`src/rtl/rv32i_memory.sv`:
```
// -----------------------------------------------------------------------------
// rv32i_memory
//
// Memory-access pipeline stage that sits directly after execute. Non-memory
// instructions pass through with one cycle of latency. Loads and stores are
// issued as one outstanding request on a req/ack data bus; the stage holds the
// upstream pipeline until the access completes or times out. Load data is
// lane-selected and sign/zero extended before writeback.
//
// Parameters
//   TIMEOUT_CYCLES : BUS cycles without dmem_ack before abort (0 = never)
//   TMO_WIDTH      : timeout counter width, 2**TMO_WIDTH > TIMEOUT_CYCLES
//
// Optional build macro
//   MEM_MISALIGN_TRAP_EN : misaligned half/word accesses issue no bus request
//                          and pulse memory_misaligned with the faulting
//                          address on memory_wb_data. When undefined the port
//                          is absent and low address bits beyond lane select
//                          are ignored.
//
// Ports
//   clk, reset_n              clock (rising edge), async active-low reset
//   execute_*                 instruction presented by the execute stage
//   memory_flush              discard the stage contents
//   memory_stall              hold upstream stages (combinational)
//   dmem_req/we/addr/be/wdata registered bus request fields
//   dmem_ack, dmem_rdata      bus completion and read data
//   memory_valid/rd/reg_write registered writeback control
//   memory_wb_data            registered writeback data
//   memory_bus_error          one-cycle pulse on bus timeout
//   memory_misaligned         one-cycle misalignment pulse (optional)
// -----------------------------------------------------------------------------
module rv32i_memory #(
   parameter int unsigned TIMEOUT_CYCLES = 255,
   parameter int unsigned TMO_WIDTH      = 8
) (
   input  logic        clk,
   input  logic        reset_n,
   input  logic        execute_valid,
   input  logic        execute_load,
   input  logic        execute_store,
   input  logic [2:0]  execute_funct3,
   input  logic [4:0]  execute_rd,
   input  logic        execute_reg_write,
   input  logic [31:0] execute_alu_result,
   input  logic [31:0] execute_rs2_data,
   input  logic        memory_flush,
   output logic        memory_stall,
   output logic        dmem_req,
   output logic        dmem_we,
   output logic [31:0] dmem_addr,
   output logic [3:0]  dmem_be,
   output logic [31:0] dmem_wdata,
   input  logic        dmem_ack,
   input  logic [31:0] dmem_rdata,
   output logic        memory_valid,
   output logic [4:0]  memory_rd,
   output logic        memory_reg_write,
   output logic [31:0] memory_wb_data,
`ifdef MEM_MISALIGN_TRAP_EN
   output logic        memory_bus_error,
   output logic        memory_misaligned
`else
   output logic        memory_bus_error
`endif
);

   typedef enum logic {
      S_IDLE,
      S_BUS
   } state_t;

   localparam int unsigned TMO_LAST_INT = (TIMEOUT_CYCLES > 0) ? TIMEOUT_CYCLES - 1 : 0;
   localparam logic [TMO_WIDTH-1:0] TMO_LAST = TMO_WIDTH'(TMO_LAST_INT);

   // Lane select and sign/zero extension of returned load data.
   function automatic logic [31:0] load_format(input logic [2:0]  f3,
                                               input logic [1:0]  off,
                                               input logic [31:0] rdata);
      logic [7:0]  b;
      logic [15:0] h;
      b = rdata[{off, 3'b000} +: 8];
      h = off[1] ? rdata[31:16] : rdata[15:0];
      case (f3)
         3'b000:  load_format = {{24{b[7]}}, b};
         3'b001:  load_format = {{16{h[15]}}, h};
         3'b100:  load_format = {24'd0, b};
         3'b101:  load_format = {16'd0, h};
         default: load_format = rdata;   // 010 plus reserved 011/110/111
      endcase
   endfunction

   state_t                 state_q, state_d;
   logic                   req_q, req_d;
   logic                   we_q, we_d;
   logic [31:0]            addr_q, addr_d;
   logic [3:0]             be_q, be_d;
   logic [31:0]            wdata_q, wdata_d;
   logic [2:0]             funct3_q, funct3_d;
   logic [4:0]             pend_rd_q, pend_rd_d;
   logic                   pend_rw_q, pend_rw_d;
   logic                   flush_q, flush_d;
   logic [TMO_WIDTH-1:0]   tmo_q, tmo_d;
   logic                   valid_q, valid_d;
   logic [4:0]             wb_rd_q, wb_rd_d;
   logic                   wb_rw_q, wb_rw_d;
   logic [31:0]            wb_data_q, wb_data_d;
   logic                   err_q, err_d;
`ifdef MEM_MISALIGN_TRAP_EN
   logic                   mis_q, mis_d;
`endif

   logic                   mem_op;
   logic [1:0]             off;
   logic [1:0]             size;
   logic                   misaligned;
   logic                   tmo_hit;
   logic [3:0]             be_calc;
   logic [31:0]            wdata_calc;

   assign mem_op = execute_valid & (execute_load | execute_store);
   assign off    = execute_alu_result[1:0];
   // funct3[1:0]: 00 byte, 01 half, anything else is a word access.
   assign size   = execute_funct3[1:0];

`ifdef MEM_MISALIGN_TRAP_EN
   assign misaligned = mem_op & (((size == 2'b01) & off[0]) | (size[1] & (off != 2'b00)));
`else
   assign misaligned = 1'b0;
`endif

   assign tmo_hit = (TIMEOUT_CYCLES != 0) && (tmo_q == TMO_LAST);

   always_comb begin
      case (size)
         2'b00: begin
            be_calc    = 4'b0001 << off;
            wdata_calc = {4{execute_rs2_data[7:0]}};
         end
         2'b01: begin
            be_calc    = off[1] ? 4'b1100 : 4'b0011;
            wdata_calc = {2{execute_rs2_data[15:0]}};
         end
         default: begin
            be_calc    = 4'b1111;
            wdata_calc = execute_rs2_data;
         end
      endcase
   end

   always_comb begin
      // NOTE: every signal driven here gets a default first so no path leaves
      // it unassigned, which would otherwise infer a latch.
      state_d      = state_q;
      req_d        = req_q;
      we_d         = we_q;
      addr_d       = addr_q;
      be_d         = be_q;
      wdata_d      = wdata_q;
      funct3_d     = funct3_q;
      pend_rd_d    = pend_rd_q;
      pend_rw_d    = pend_rw_q;
      flush_d      = flush_q;
      tmo_d        = tmo_q;
      valid_d      = 1'b0;
      wb_rd_d      = wb_rd_q;
      wb_rw_d      = 1'b0;
      wb_data_d    = wb_data_q;
      err_d        = 1'b0;
`ifdef MEM_MISALIGN_TRAP_EN
      mis_d        = 1'b0;
`endif
      memory_stall = 1'b0;

      case (state_q)
         S_IDLE: begin
            if (memory_flush) begin
               // Flush wins over everything presented this cycle.
            end else if (misaligned) begin
`ifdef MEM_MISALIGN_TRAP_EN
               mis_d = 1'b1;
`endif
               wb_rd_d   = execute_rd;
               wb_data_d = execute_alu_result;
            end else if (mem_op) begin
               memory_stall = 1'b1;
               state_d      = S_BUS;
               req_d        = 1'b1;
               we_d         = execute_store;
               addr_d       = execute_alu_result;
               be_d         = be_calc;
               wdata_d      = wdata_calc;
               funct3_d     = execute_funct3;
               pend_rd_d    = execute_rd;
               pend_rw_d    = execute_load & execute_reg_write & (execute_rd != 5'd0);
               flush_d      = 1'b0;
               tmo_d        = '0;
            end else if (execute_valid) begin
               valid_d   = 1'b1;
               wb_rd_d   = execute_rd;
               wb_rw_d   = execute_reg_write & (execute_rd != 5'd0);
               wb_data_d = execute_alu_result;
            end
         end

         S_BUS: begin
            if (dmem_ack) begin
               // Ack beats a timeout reached in the same cycle.
               state_d   = S_IDLE;
               req_d     = 1'b0;
               valid_d   = ~(flush_q | memory_flush);
               wb_rd_d   = pend_rd_q;
               wb_rw_d   = pend_rw_q & ~(flush_q | memory_flush);
               wb_data_d = we_q ? addr_q : load_format(funct3_q, addr_q[1:0], dmem_rdata);
               flush_d   = 1'b0;
               tmo_d     = '0;
            end else if (tmo_hit) begin
               // Abort: stall is released so the faulting op leaves execute.
               state_d = S_IDLE;
               req_d   = 1'b0;
               err_d   = 1'b1;
               flush_d = 1'b0;
               tmo_d   = '0;
            end else begin
               memory_stall = 1'b1;
               tmo_d        = tmo_q + TMO_WIDTH'(1);
               flush_d      = flush_q | memory_flush;
            end
         end

         default: state_d = S_IDLE;
      endcase
   end

   always_ff @(posedge clk or negedge reset_n) begin
      if (!reset_n) begin
         state_q   <= S_IDLE;
         req_q     <= 1'b0;
         we_q      <= 1'b0;
         addr_q    <= '0;
         be_q      <= '0;
         wdata_q   <= '0;
         funct3_q  <= '0;
         pend_rd_q <= '0;
         pend_rw_q <= 1'b0;
         flush_q   <= 1'b0;
         tmo_q     <= '0;
         valid_q   <= 1'b0;
         wb_rd_q   <= '0;
         wb_rw_q   <= 1'b0;
         wb_data_q <= '0;
         err_q     <= 1'b0;
`ifdef MEM_MISALIGN_TRAP_EN
         mis_q     <= 1'b0;
`endif
      end else begin
         // NOTE: non-blocking assignments so every flop samples the values
         // from before this edge, independent of statement order.
         state_q   <= state_d;
         req_q     <= req_d;
         we_q      <= we_d;
         addr_q    <= addr_d;
         be_q      <= be_d;
         wdata_q   <= wdata_d;
         funct3_q  <= funct3_d;
         pend_rd_q <= pend_rd_d;
         pend_rw_q <= pend_rw_d;
         flush_q   <= flush_d;
         tmo_q     <= tmo_d;
         valid_q   <= valid_d;
         wb_rd_q   <= wb_rd_d;
         wb_rw_q   <= wb_rw_d;
         wb_data_q <= wb_data_d;
         err_q     <= err_d;
`ifdef MEM_MISALIGN_TRAP_EN
         mis_q     <= mis_d;
`endif
      end
   end

   assign dmem_req          = req_q;
   assign dmem_we           = we_q;
   assign dmem_addr         = {addr_q[31:2], 2'b00};
   assign dmem_be           = be_q;
   assign dmem_wdata        = wdata_q;
   assign memory_valid      = valid_q;
   assign memory_rd         = wb_rd_q;
   assign memory_reg_write  = wb_rw_q;
   assign memory_wb_data    = wb_data_q;
   assign memory_bus_error  = err_q;
`ifdef MEM_MISALIGN_TRAP_EN
   assign memory_misaligned = mis_q;
`endif

endmodule

```
`config.mk`:
```
export PLATFORM = ihp-sg13g2
export DESIGN_NAME = rv32i_memory
export DESIGN_NICKNAME = d
export VERILOG_FILES = /design/src/rtl/rv32i_memory.sv
export SDC_FILE = /design/constraint.sdc
export NUM_CORES = 1
export LEC_CHECK = 0
export BUFFER_PORTS_ARGS = -buffer_cell sg13g2_buf_2
export CELL_PAD_IN_SITES_DETAIL_PLACEMENT = 1
export CELL_PAD_IN_SITES_GLOBAL_PLACEMENT = 2
export CORE_MARGIN = 20
export CORE_UTILIZATION = 31
export DETAILED_ROUTE_END_ITERATION = 16
export PLACE_DENSITY = 0.86
export SYNTH_ARGS = -nofsm -noshare
export SYNTH_HDL_FRONTEND = slang
export SYNTH_SLANG_ARGS = --single-unit
```
`constraint.sdc`:
```
create_clock -name clk -period 0.9 [get_ports clk]
set_input_delay 0 -clock clk [delete_from_list [all_inputs] [get_ports clk]]
set_output_delay 0 -clock clk [all_outputs]
set_load 0.05 [all_outputs]
```
==> impl_results.md, run 1 <==
- Status: finished with violations
- Failing checks: hold timing, fanout limit, setup timing
- Average size of a mapped cell: around 17 µm²
- Mapped Cells: between 700 and 800
- CTS tree: built
- Critical path's slowest cell: dfrbpq_2
- Routed wire length: 43400 µm
- Internal power: ~18000 µW
- Sink Count: roughly 130
- Leak pwr: between 1 and 1.5 µW
- Min Hold Slack: -0.202 ns
- Reg power frac: between 40% and 50%
- DR vias/cell: around 6
- Worst Setup Start Kind: register
- Max Fclk: ~0.84 GHz
- Fin worst setup slack: -0.284 ns
- Slew HR: ~90%
- Clock root buffer: buf_8
- Post-route cell area: 20500 µm²
- #FFs+latches synth: roughly 130
- GPL Wtd Cong: 0.572
- Tmin final: roughly 1.2 ns
- HPWL Detailed: between 30000 and 40000 µm
- Wire length per cell: between 30 and 40 µm
- Total CTS buffers: 49
- Worst path arrival time: 1.18 ns
- CP max FO: 2
- Layout cell share with drive strength beyond 1: between 30% and 40%
- 1st-iter DRT viols: around 400
- H-tree depth: 5
- Via count: 7537
- Synthesized area: about 13000 µm²
- Area growth, synth to finish: 55.0%
- Hold WC Path Type: in -> reg
- Hold buffers post-CTS: 100
- Family with the most delay on the worst path: simple AND/OR/NAND/NOR gates
- Clk slew on worst S/H paths: around 0.02 ns
- Initial Util: 32.0%
- Initial antenna violation count: 0
- Largest net degree at the start of global routing: 17
- Leading post-synthesis cells by cell area: dfrbpq_1 48%, mux2_1 11%, nand3_1 4.5%
- Latest clock arrival within the worst-skew pair: ~0.38 ns
- Core area: approximately 41000 µm²
- Diode count: 0
- GRT overflow: 0
- # DRC: 0
- Gr usage total: about 9.1%
- Worst-Margin Slew: between 0.2 and 0.3 ns
- Final Util: 49.7%
- Tcrit/Tclk final: 132%
- Number of library cell types mapped by synthesis: 36
- Net switching fraction of the power: about 30%
- RSZ-0062 raised after global routing: yes
- Max_cap viols: 0
- Core Rows: 53
- Routed Antenna Nets: 0
- Clock Path Buffers: 3
- Setup violators final: 96
- Synth warnings: 1
- CP Capture Type: primary output
- Final Max Slew Viols: 0
- Die width: 247 µm
- IO Port Bufs: 220
- Critical path's largest stage delay: around 0.18 ns
- Max-fanout violation count: 1
- Share of the synthesized area in the top cell type: between 40% and 50%
- First-pass GRT wire length: about 62000 µm
- Ys flop type: dfrbpq_1
- Die Height: between 200 and 250 µm
- Vias in the first global route: 8063
- Cell Pwr Density: between 1000 and 1500 nW/µm²
- Crit Path Category: reg -> out
- Most frequent CP cell: nand2_2
- Max IR drop VDD: just under 20 mV
- Post-synthesis sequential area ratio: between 40% and 50%
- Yosys top cell by area: dfrbpq_1
- Sw power: about 7500 µW
- Die area: just over 60000 µm²
- Drt first pass iters: 4
- IO Count: 223
- Critical-path cell list: and4_1 -> nand4_1 -> buf_1 -> nand2_2 -> nand2_2 -> buf_8
- Nets: about 1400
- Critical Path RT: 0.90 ns
- TNS Setup: -6.91 ns
- Tap cells: 0
- Clock power share: 29.6%
- Hold Vio Cnt, Final: 2
- Placed inst area: between 15000 and 20000 µm²
- Buf/Inv on CP: 2
- Combinational share of power: approximately 30%
- Fin Clk Skew: roughly 0.014 ns
- Pwr Total: approximately 26000 µW
-- metal layers --
layer / global-route usage (%) / vias to the layer above / wire, µm
Metal1: - / 3755 / -
Metal2: 22.8 / 3608 / 23200
Metal3: 14.2 / 174 / 18900
Metal4: 0.335 / 0 / 1310
Metal5: 0 / - / 0
-- worst paths after layout --
kind                                            start                        endpoint  slack (ns)  cells after the start
setup / recovery                 tmo_q[6]$_DFFE_PN0P_                    memory_stall       -0.28                      6
hold / removal                               dmem_ack      memory_bus_error$_DFF_PN0_       -0.20                      2
setup reg to reg                    state_q$_DFF_PN0_   memory_wb_data[3]$_DFFE_PN0P_       -0.21                      8
hold reg to reg            dmem_wdata[16]$_DFFE_PN0P_      dmem_wdata[16]$_DFFE_PN0P_        0.30                      2
max in group asynchronous                     reset_n  memory_wb_data[16]$_DFFE_PN0P_        0.03                      6
min in group asynchronous                     reset_n      dmem_wdata[21]$_DFFE_PN0P_        0.31                      2
-- power by group through the flow --
stage	clock network, µW	logic [µW]	registers (µW)
3_5_place_dp	0	6770	10500
5_1_grt	7910	7970	10600
4_1_cts	7580	7290	10400
2_1_floorplan	0	2920	11900
3_3_place_gp	0	6650	10400
6_report	7560	7540	10500
-- area by class of cell --
cell class                      instances  area, µm²
Clock buffer                           52       1530
Clock inverter                          1       5.44
Fill cell                            2700      20800
Inverter                               27        152
Multi-Input combinational cell        528       5860
Sequential cell                       129       6330
Tie cell                                2       14.5
Timing Repair Buffer                  519       6640
-- synthesized netlist by cell type, types with 2 or more instances --
cell        n
nor2_2      3
nor2b_1    35
nor3_2      2
nor2_1     31
buf_4      13
nand3_1    66
nand2b_2    2
nand2_1    40
mux2_1     80
nor3_1     13
buf_1      45
nand4_1    16
a221oi_1   15
a21oi_2     2
buf_8      16
buf_2      17
inv_1      26
and2_1     27
a21o_1      5
dfrbpq_1  129
or3_1       6
and3_1     13
o21ai_1    48
a21oi_1    56
a22oi_1    23
nand2b_1   37
-- sequential cells by signal, summed over array words and instances, names as in the netlist, 3 cells and up --
signal / cells
dmem_wdata: 32
dmem_be: 4
funct3_q: 3
memory_wb_data: 32
addr_q: 32
pend_rd_q: 5
tmo_q: 8
memory_rd: 5
-- placed cells by master, fill, tap and decap left out, drive strengths merged, types with 16 or more instances in the layout --
master | synthesis | final
inv | 27 | 28
a22oi | 23 | 23
nand4 | 16 | 16
a21oi | 58 | 58
nand3 | 66 | 66
o21ai | 48 | 48
mux2 | 80 | 80
nand2b | 39 | 39
and2 | 27 | 27
dlygate4sd3 | 0 | 99
nor2b | 36 | 36
nor2 | 34 | 34
nand2 | 41 | 41
dfrbpq | 129 | 129
buf | 91 | 472
-- kinds of logic after synthesis --
group,after synthesis,share of synthesized area [%]
DFF,129,47.7
and+or+nand+nor,298,20.6
muxes,81,11.2
other,1,0.0548
AOI/OAI and AO/OA,149,11.4
buffers and inverters,118,9.03
-- repair_timing --
item,4_1_cts,5_1_grt
endpoints found under the setup margin,126,105
setup buffers,20,9
pin swaps,46,38
resized for setup,73,59
hold endpoints to repair,122,6
-- through the flow --
stage / setup slack, ns / instances
global route: -0.415 / 1258
CTS: -0.306 / 1253
floorplan: -0.0701 / 777
detailed placement: -0.208 / 1080
global placement: -0.137 / 1078
finish: -0.284 / 1258
-- worst register-to-register path, stage by stage (launching register included) --
cell	delay (ns)
dfrbpq_2	0.21
buf_8	0.09
buf_16	0.07
and2_2	0.09
buf_8	0.09
buf_8	0.08
and2_2	0.08
a22oi_1	0.12
nand4_1	0.12
No activity file was read; power rests on OpenSTA's default activity.
==> inputs of run 2 (changes only) <==
--- a/config.mk
+++ b/config.mk
@@ -7,11 +7,11 @@
 export LEC_CHECK = 0
 export BUFFER_PORTS_ARGS = -buffer_cell sg13g2_buf_2
 export CELL_PAD_IN_SITES_DETAIL_PLACEMENT = 1
-export CELL_PAD_IN_SITES_GLOBAL_PLACEMENT = 2
+export CELL_PAD_IN_SITES_GLOBAL_PLACEMENT = 1
 export CORE_MARGIN = 20
-export CORE_UTILIZATION = 31
+export CORE_UTILIZATION = 38
 export DETAILED_ROUTE_END_ITERATION = 16
-export PLACE_DENSITY = 0.86
+export PLACE_DENSITY = 0.87
 export SYNTH_ARGS = -nofsm -noshare
 export SYNTH_HDL_FRONTEND = slang
 export SYNTH_SLANG_ARGS = --single-unit
==> run 2 against run 1 <==
The flow finishes with violations (fanout limit, setup timing). Clock power increased by 1%. Largest power group unchanged. Design area increased by 2.4%. Critical endpoint unchanged. First-iteration DRC count increased by 39%. Global-route usage increased by 3.1 points.
==> impl_results.md, run 2 (synthesis results as in run 1) <==
- Status: finished with violations (unchanged)
- Failing checks: fanout limit, setup timing (was hold timing, fanout limit, setup timing)
- # DRC: 0 (unchanged)
- Leak pwr: 0.902 µW (was 1.39 µW)
- HPWL Detailed: 31500 µm (was 31300 µm)
- Die width: 227 µm (was 247 µm)
- Most frequent cells in the layout: 249 x buf_2, 121 x dfrbpq_1, 94 x dlygate4sd3_1 (was 257 x buf_2, 121 x dfrbpq_1, 99 x dlygate4sd3_1)
- GPL Wtd Cong: 0.595 (was 0.572)
- Fillers: 2053 (was 2700)
- Highest metal used: Metal4 (unchanged)
- Drt first pass iters: 5 (was 4)
- Final Non-Filler Cells: 1253 (was 1258)
- H-tree depth: 5 (unchanged)
- Max Fclk: 0.830 GHz (was 0.845 GHz)
- Crit Path Category: reg -> out (unchanged)
- Routed Antenna Nets: 0 (unchanged)
- CP max FO: 5 (was 2)
- Area of the multi-input gates: 5970 µm² (was 5860 µm²)
- IO Port Bufs: 220 (unchanged)
- Worst path arrival time: 1.21 ns (was 1.18 ns)
- Via count: 8049 (was 7537)
- First-pass GRT wire length: 69600 µm (was 62200 µm)
- Max IR drop VDD: 20.9 mV (was 19.5 mV)
- Cell Pwr Density: 1250 nW/µm² (about the same)
- Critical-path cell list: buf_1 -> nor2_1 -> nand2_1 -> nand2_2 -> buf_8 (was and4_1 -> nand4_1 -> buf_1 -> nand2_2 -> nand2_2 -> buf_8)
- Worst-Margin Slew: 0.223 ns (was 0.267 ns)
- Max-fanout violation count: 1 (unchanged)
- Max_cap viols: 0 (unchanged)
- Worst Setup Start Kind: register (unchanged)
- Core area: 33800 µm² (was 41400 µm²)
- Clock root buffer: buf_8 (unchanged)
- Latest clock arrival within the worst-skew pair: 0.38 ns (about the same)
- Setup violators final: 131 (was 96)
- Initial Util: 39.2% (was 32.0%)
- Routed wl Metal4: 2320 µm (was 1310 µm)
- Critical path's largest stage delay: 0.19 ns (was 0.18 ns)
- Die Height: 227 µm (was 247 µm)
- Tmin final: 1.21 ns (was 1.18 ns)
- Hold Vio Cnt, Final: 0 (was 2)
- Wire length on Metal3: 19600 µm (was 18900 µm)
- Clk slew on worst S/H paths: 0.03 ns (was 0.02 ns)
- Fin worst setup slack: -0.305 ns (was -0.284 ns)
- Fin Clk Skew: 0.0112 ns (was 0.0138 ns)
- Slew HR: 91.1% (was 89.3%)
- Nets: 1363 (was 1368)
- Diode count: 0 (unchanged)
- Gr usage total: 12.2% (was 9.10%)
- Die area: 51400 µm² (was 60900 µm²)
- FF-to-FF path depth: 9 (was 8)
- Layout cell share with drive strength beyond 1: 36.7% (was 35.2%)
- Cell count after placement: 1066 (was 1080)
- Metal2 Wirelength: 27300 µm (was 23200 µm)
- Initial antenna violation count: 0 (unchanged)
- Final Max Slew Viols: 0 (unchanged)
- Routed wire length: 49200 µm (was 43400 µm)
- Tap cells: 0 (unchanged)
- CTS tree: built (unchanged)
- Register area: 6330 µm² (unchanged)
- Area growth, synth to finish: 58.8% (was 55.0%)
- RSZ-0062 raised after global routing: yes (unchanged)
- CP Capture Type: primary output (unchanged)
- Critical Path RT: 0.90 ns (about the same)
- Wire length per cell: 39.3 µm (was 34.5 µm)
- Clock Path Buffers: 3 (unchanged)
- Vias in the first global route: 8246 (was 8063)
- Total CTS buffers: 49 (unchanged)
- DR vias/cell: 6.42 (was 5.99)
- Leading cell type in the layout, fill and taps excluded: buf_2 (unchanged)
- Min Hold Slack: 0.0370 ns (was -0.202 ns)
- Hold WC Path Type: in -> reg (unchanged)
- Tcrit/Tclk final: 134% (was 132%)
- Sink Count: 129 (unchanged)
- Critical path's slowest cell: dfrbpq_2 (unchanged)
- Post-route cell area: 21000 µm² (was 20500 µm²)
- 1st-iter DRT viols: 553 (was 397)
- Core Rows: 48 (was 53)
- Largest net degree at the start of global routing: 17 (unchanged)
- GRT overflow: 0 (unchanged)
- Pwr Total: 26200 µW (was 25600 µW)
- Final Util: 62.3% (was 49.7%)
- Placed inst area: 16000 µm² (was 16200 µm²)
- Worst Hold Path Cells: 5 (was 2)
- IO Count: 223 (unchanged)
-- run 2: cell count changes in the layout (fill, tap and decap cells not counted), moves of 7 or more --
cell / previous run / this run
nand2_1: 29 / 36
buf_8: 89 / 79
buf_16: 29 / 47
nor2_1: 23 / 12
a21oi_1: 51 / 33
a21oi_2: 7 / 25
buf_2: 257 / 249
nor2_2: 11 / 22
nand2_2: 12 / 5
-- run 2: path summary, 6_finish.rpt --
kind	slack, ns	endpoint	from
max	-0.31	memory_stall	state_q$_DFF_PN0_
min	0.04	memory_wb_data[23]$_DFFE_PN0P_	dmem_rdata[23]
max reg2reg	-0.21	memory_wb_data[19]$_DFFE_PN0P_	state_q$_DFF_PN0_
min reg2reg	0.30	dmem_req$_DFFE_PN0P_	dmem_req$_DFFE_PN0P_
max in group asynchronous	0.24	dmem_wdata[30]$_DFFE_PN0P_	reset_n
min in group asynchronous	0.31	funct3_q[2]$_DFFE_PN0P_	reset_n
-- run 2: where the power goes --
group | total [µW] | switching [µW] | internal, µW
registers | 10500 | 815 | 9710
clock network | 7640 | 2330 | 5310
logic | 8060 | 4740 | 3320
-- run 2: area by class of cell --
type                       instances  share of cell area (%)
clock buffer                      52                    7.25
clock inverter                     1                  0.0259
inverter                          27                   0.768
multi-input combinational        528                    28.4
sequential                       129                    30.1
tie                                2                  0.0690
timing repair buffer             514                    33.4
-- run 2: through the flow --
stage               setup slack, ns  setup TNS (ns)
floorplan                   -0.0701          -0.712
global placement             -0.127           -8.95
global route                 -0.391          -20.47
detailed placement           -0.184          -11.72
CTS                          -0.245          -11.35
finish                       -0.305          -13.89
-- run 2: what timing repair did --
| action | in CTS | in global routing |
|---|---|---|
| setup buffers | 24 | 24 |
| resized for setup | 120 | 85 |
| pin swaps | 56 | 48 |
| endpoints found under the hold margin | 124 | 0 |
| hold buffers | 94 | 0 |
| endpoints found under the setup margin | 126 | 131 |
-- run 2: critical path: cells and delay by family, from the launching register on --
family | cells | cell delay (ns)
buffers and inverters | 2 | 0.24
DFF | 1 | 0.19
and+or+nand+nor | 3 | 0.40
-- run 2: routing by layer --
layer	vias to the layer above	GRT usage [%]
Metal1	3755	-
Metal2	3992	32.7
Metal3	302	17.1
Metal4	0	0.914
Metal5	-	0
==> inputs of run 3 (changes only) <==
--- a/config.mk
+++ b/config.mk
@@ -10,6 +10,7 @@
 export CELL_PAD_IN_SITES_GLOBAL_PLACEMENT = 1
 export CORE_MARGIN = 20
 export CORE_UTILIZATION = 38
+export CTS_CLUSTER_SIZE = 4
 export DETAILED_ROUTE_END_ITERATION = 16
 export PLACE_DENSITY = 0.87
 export SYNTH_ARGS = -nofsm -noshare
==> constraint.sdc (replaced) <==
create_clock -name clk -period 0.9 [get_ports clk]
set_input_delay 0.18 -clock clk [delete_from_list [all_inputs] [get_ports clk]]
set_output_delay 0.18 -clock clk [all_outputs]
set_load 0.05 [all_outputs]
==> run 3 against run 2 <==
The flow still finishes with violations (fanout limit, setup timing). Sequential share of layout area is 0.94 points lower. Critical path type is now reg -> reg. Critical path depth is 7 higher. Highest routed layer is now Metal5. Critical endpoint is now state_q$_DFF_PN0_. Maximum frequency is 15% lower. Clock power is 3% higher. Largest power group unchanged.
==> impl_results.md, run 3 (synthesis results as in run 1) <==
- Status: finished with violations (unchanged)
- Failing checks: fanout limit, setup timing (unchanged)
- Nets: 1391 (was 1363)
- Hold Vio Cnt, Final: 0 (unchanged)
- Area growth, synth to finish: 68.5% (was 58.8%)
- Max_cap viols: 0 (unchanged)
- Vias in the first global route: 8237 (was 8246)
- Max IR drop VDD: 22.6 mV (was 20.9 mV)
- Most frequent CP cell: buf_1
- GPL Wtd Cong: 0.597 (was 0.595)
- HPWL Detailed: 31000 µm (was 31500 µm)
- Worst-Margin Slew: 0.243 ns (was 0.223 ns)
- Most frequent cells in the layout: 182 x buf_8, 162 x buf_1, 158 x buf_2 (was 249 x buf_2, 121 x dfrbpq_1, 94 x dlygate4sd3_1)
- Slew HR: 90.3% (was 91.1%)
- IO Port Bufs: 220 (unchanged)
- CP max FO: 2 (was 5)
- Clock root buffer: buf_8 (unchanged)
- Final Max Slew Viols: 0 (unchanged)
- Largest net degree at the start of global routing: 17 (unchanged)
- Sink Count: 129 (unchanged)
- Die area: 51400 µm² (unchanged)
- Critical-path cell list: and4_1 -> nand4_1 -> nand2_2 -> nand2_2 -> buf_1 -> buf_1 -> buf_1 -> buf_1 -> buf_1 -> buf_1 -> buf_1 -> buf_1 (was buf_1 -> nor2_1 -> nand2_1 -> nand2_2 -> buf_8)
- Initial antenna violation count: 0 (unchanged)
- Tap cells: 0 (unchanged)
- Fin worst setup slack: -0.522 ns (was -0.305 ns)
- Tcrit/Tclk final: 158% (was 134%)
- Die width: 227 µm (unchanged)
- GRT overflow: 0 (unchanged)
- Fillers: 1980 (was 2053)
- RSZ-0062 raised after global routing: yes (unchanged)
- H-tree depth: 5 (unchanged)
- Placed inst area: 16300 µm² (was 16000 µm²)
- Die Height: 227 µm (unchanged)
- Critical path's largest stage delay: 0.18 ns (was 0.19 ns)
- Drt first pass iters: 5 (unchanged)
- 1st-iter DRT viols: 941 (was 553)
- Clock Path Buffers: 3 (unchanged)
- Initial Util: 39.2% (unchanged)
- Gr usage total: 12.3% (was 12.2%)
- Max-fanout violation count: 1 (unchanged)
- Max Fclk: 0.703 GHz (was 0.830 GHz)
- Layout cell share with drive strength beyond 1: 45.0% (was 36.7%)
- Clk slew on worst S/H paths: 0.03 ns (about the same)
- Worst path arrival time: 1.68 ns (was 1.21 ns)
- Critical Path RT: 1.16 ns (was 0.90 ns)
- First-pass GRT wire length: 70000 µm (was 69600 µm)
- Crit Path Category: reg -> reg (was reg -> out)
- IO Count: 223 (unchanged)
- Hold WC Path Type: in -> reg (unchanged)
- Setup violators final: 130 (was 131)
- Via count: 8905 (was 8049)
- Core area: 33800 µm² (unchanged)
- CTS tree: built (unchanged)
- Post-route cell area: 22300 µm² (was 21000 µm²)
- Routed wire length: 58100 µm (was 49200 µm)
- Core Rows: 48 (unchanged)
- Leading cell type in the layout, fill and taps excluded: buf_8 (was buf_2)
- Worst Setup Start Kind: register (unchanged)
- Total CTS buffers: 49 (unchanged)
- Diode count: 0 (unchanged)
- DR vias/cell: 6.95 (was 6.42)
- Tmin final: 1.42 ns (was 1.21 ns)
- Latest clock arrival within the worst-skew pair: 0.38 ns (about the same)
- TNS Setup: -23.47 ns (was -13.89 ns)
- Cell Pwr Density: 1320 nW/µm² (was 1250 nW/µm²)
- Min Hold Slack: 0.0298 ns (was 0.0370 ns)
- # DRC: 0 (unchanged)
- Routed Antenna Nets: 0 (unchanged)
- Fin Clk Skew: 0.0188 ns (was 0.0112 ns)
- CP Capture Type: register (was primary output)
- Critical path's slowest cell: dfrbpq_1 (was dfrbpq_2)
- Wire length per cell: 45.4 µm (was 39.3 µm)
- Leak pwr: 0.845 µW (was 0.902 µW)
[run 3: per-stage QoR]
step / instances / total power (µW) / util (%) / setup slack [ns]
final: 1281 / 29400 / 66.0 / -0.522
after global routing: 1281 / 30100 / 66.0 / -0.550
after CTS: 1204 / 27000 / 59.4 / -0.422
after detailed placement: 1100 / 17200 / 48.3 / -0.277
after floorplan: 777 / 14800 / - / -0.0814
after global placement: 1098 / 17000 / 48.3 / -0.231
[run 3: worst paths after layout]
| check | from | cells after the start | slack [ns] | endpoint |
|---|---|---|---|---|
| setup / recovery | tmo_q[5]$_DFFE_PN0P_ | 12 | -0.52 | state_q$_DFF_PN0_ |
| hold / removal | execute_alu_result[25] | 2 | 0.03 | addr_q[25]$_DFFE_PN0P_ |
| setup reg to reg | tmo_q[5]$_DFFE_PN0P_ | 12 | -0.52 | state_q$_DFF_PN0_ |
| hold reg to reg | dmem_be[1]$_DFFE_PN0P_ | 2 | 0.30 | dmem_be[1]$_DFFE_PN0P_ |
| max in group asynchronous | reset_n | 5 | 0.13 | dmem_wdata[18]$_DFFE_PN0P_ |
| min in group asynchronous | reset_n | 2 | 0.13 | funct3_q[1]$_DFFE_PN0P_ |
[run 3: repair_timing]
action	4_1_cts	5_1_grt
setup buffers	73	82
pin swaps	25	49
gates resized for setup	260	242
hold buffers	23	10
endpoints found under the hold margin	26	10
endpoints found under the setup margin	233	229
[run 3: routing by layer]
metal | vias up | wire [µm] | GRT usage [%]
Metal1 | 3800 | - | -
Metal2 | 4458 | 29600 | 32.0
Metal3 | 635 | 22400 | 17.7
Metal4 | 12 | 6080 | 1.46
Metal5 | - | 95 | 0
[run 3: area by class of cell]
type,instances,area [µm²],area share (%)
clock inverter,1,5.44,0.0244
tie,2,14.5,0.0650
timing repair buffer,542,8130,36.4
clock buffer,52,1530,6.84
multi-input combinational,528,5980,26.8
inverter,27,152,0.683
sequential,129,6510,29.2
[run 3: worst max-delay path: cells and delay by family (launching register included)]
family | cells | cell delay, ns
and+or+nand+nor | 4 | 0.52
DFF | 1 | 0.18
buffers and inverters | 8 | 0.61
[run 3: report_power, final]
group,switching [µW],internal [µW]
registers,1060,9980
logic,5340,5140
clock network,2530,5310
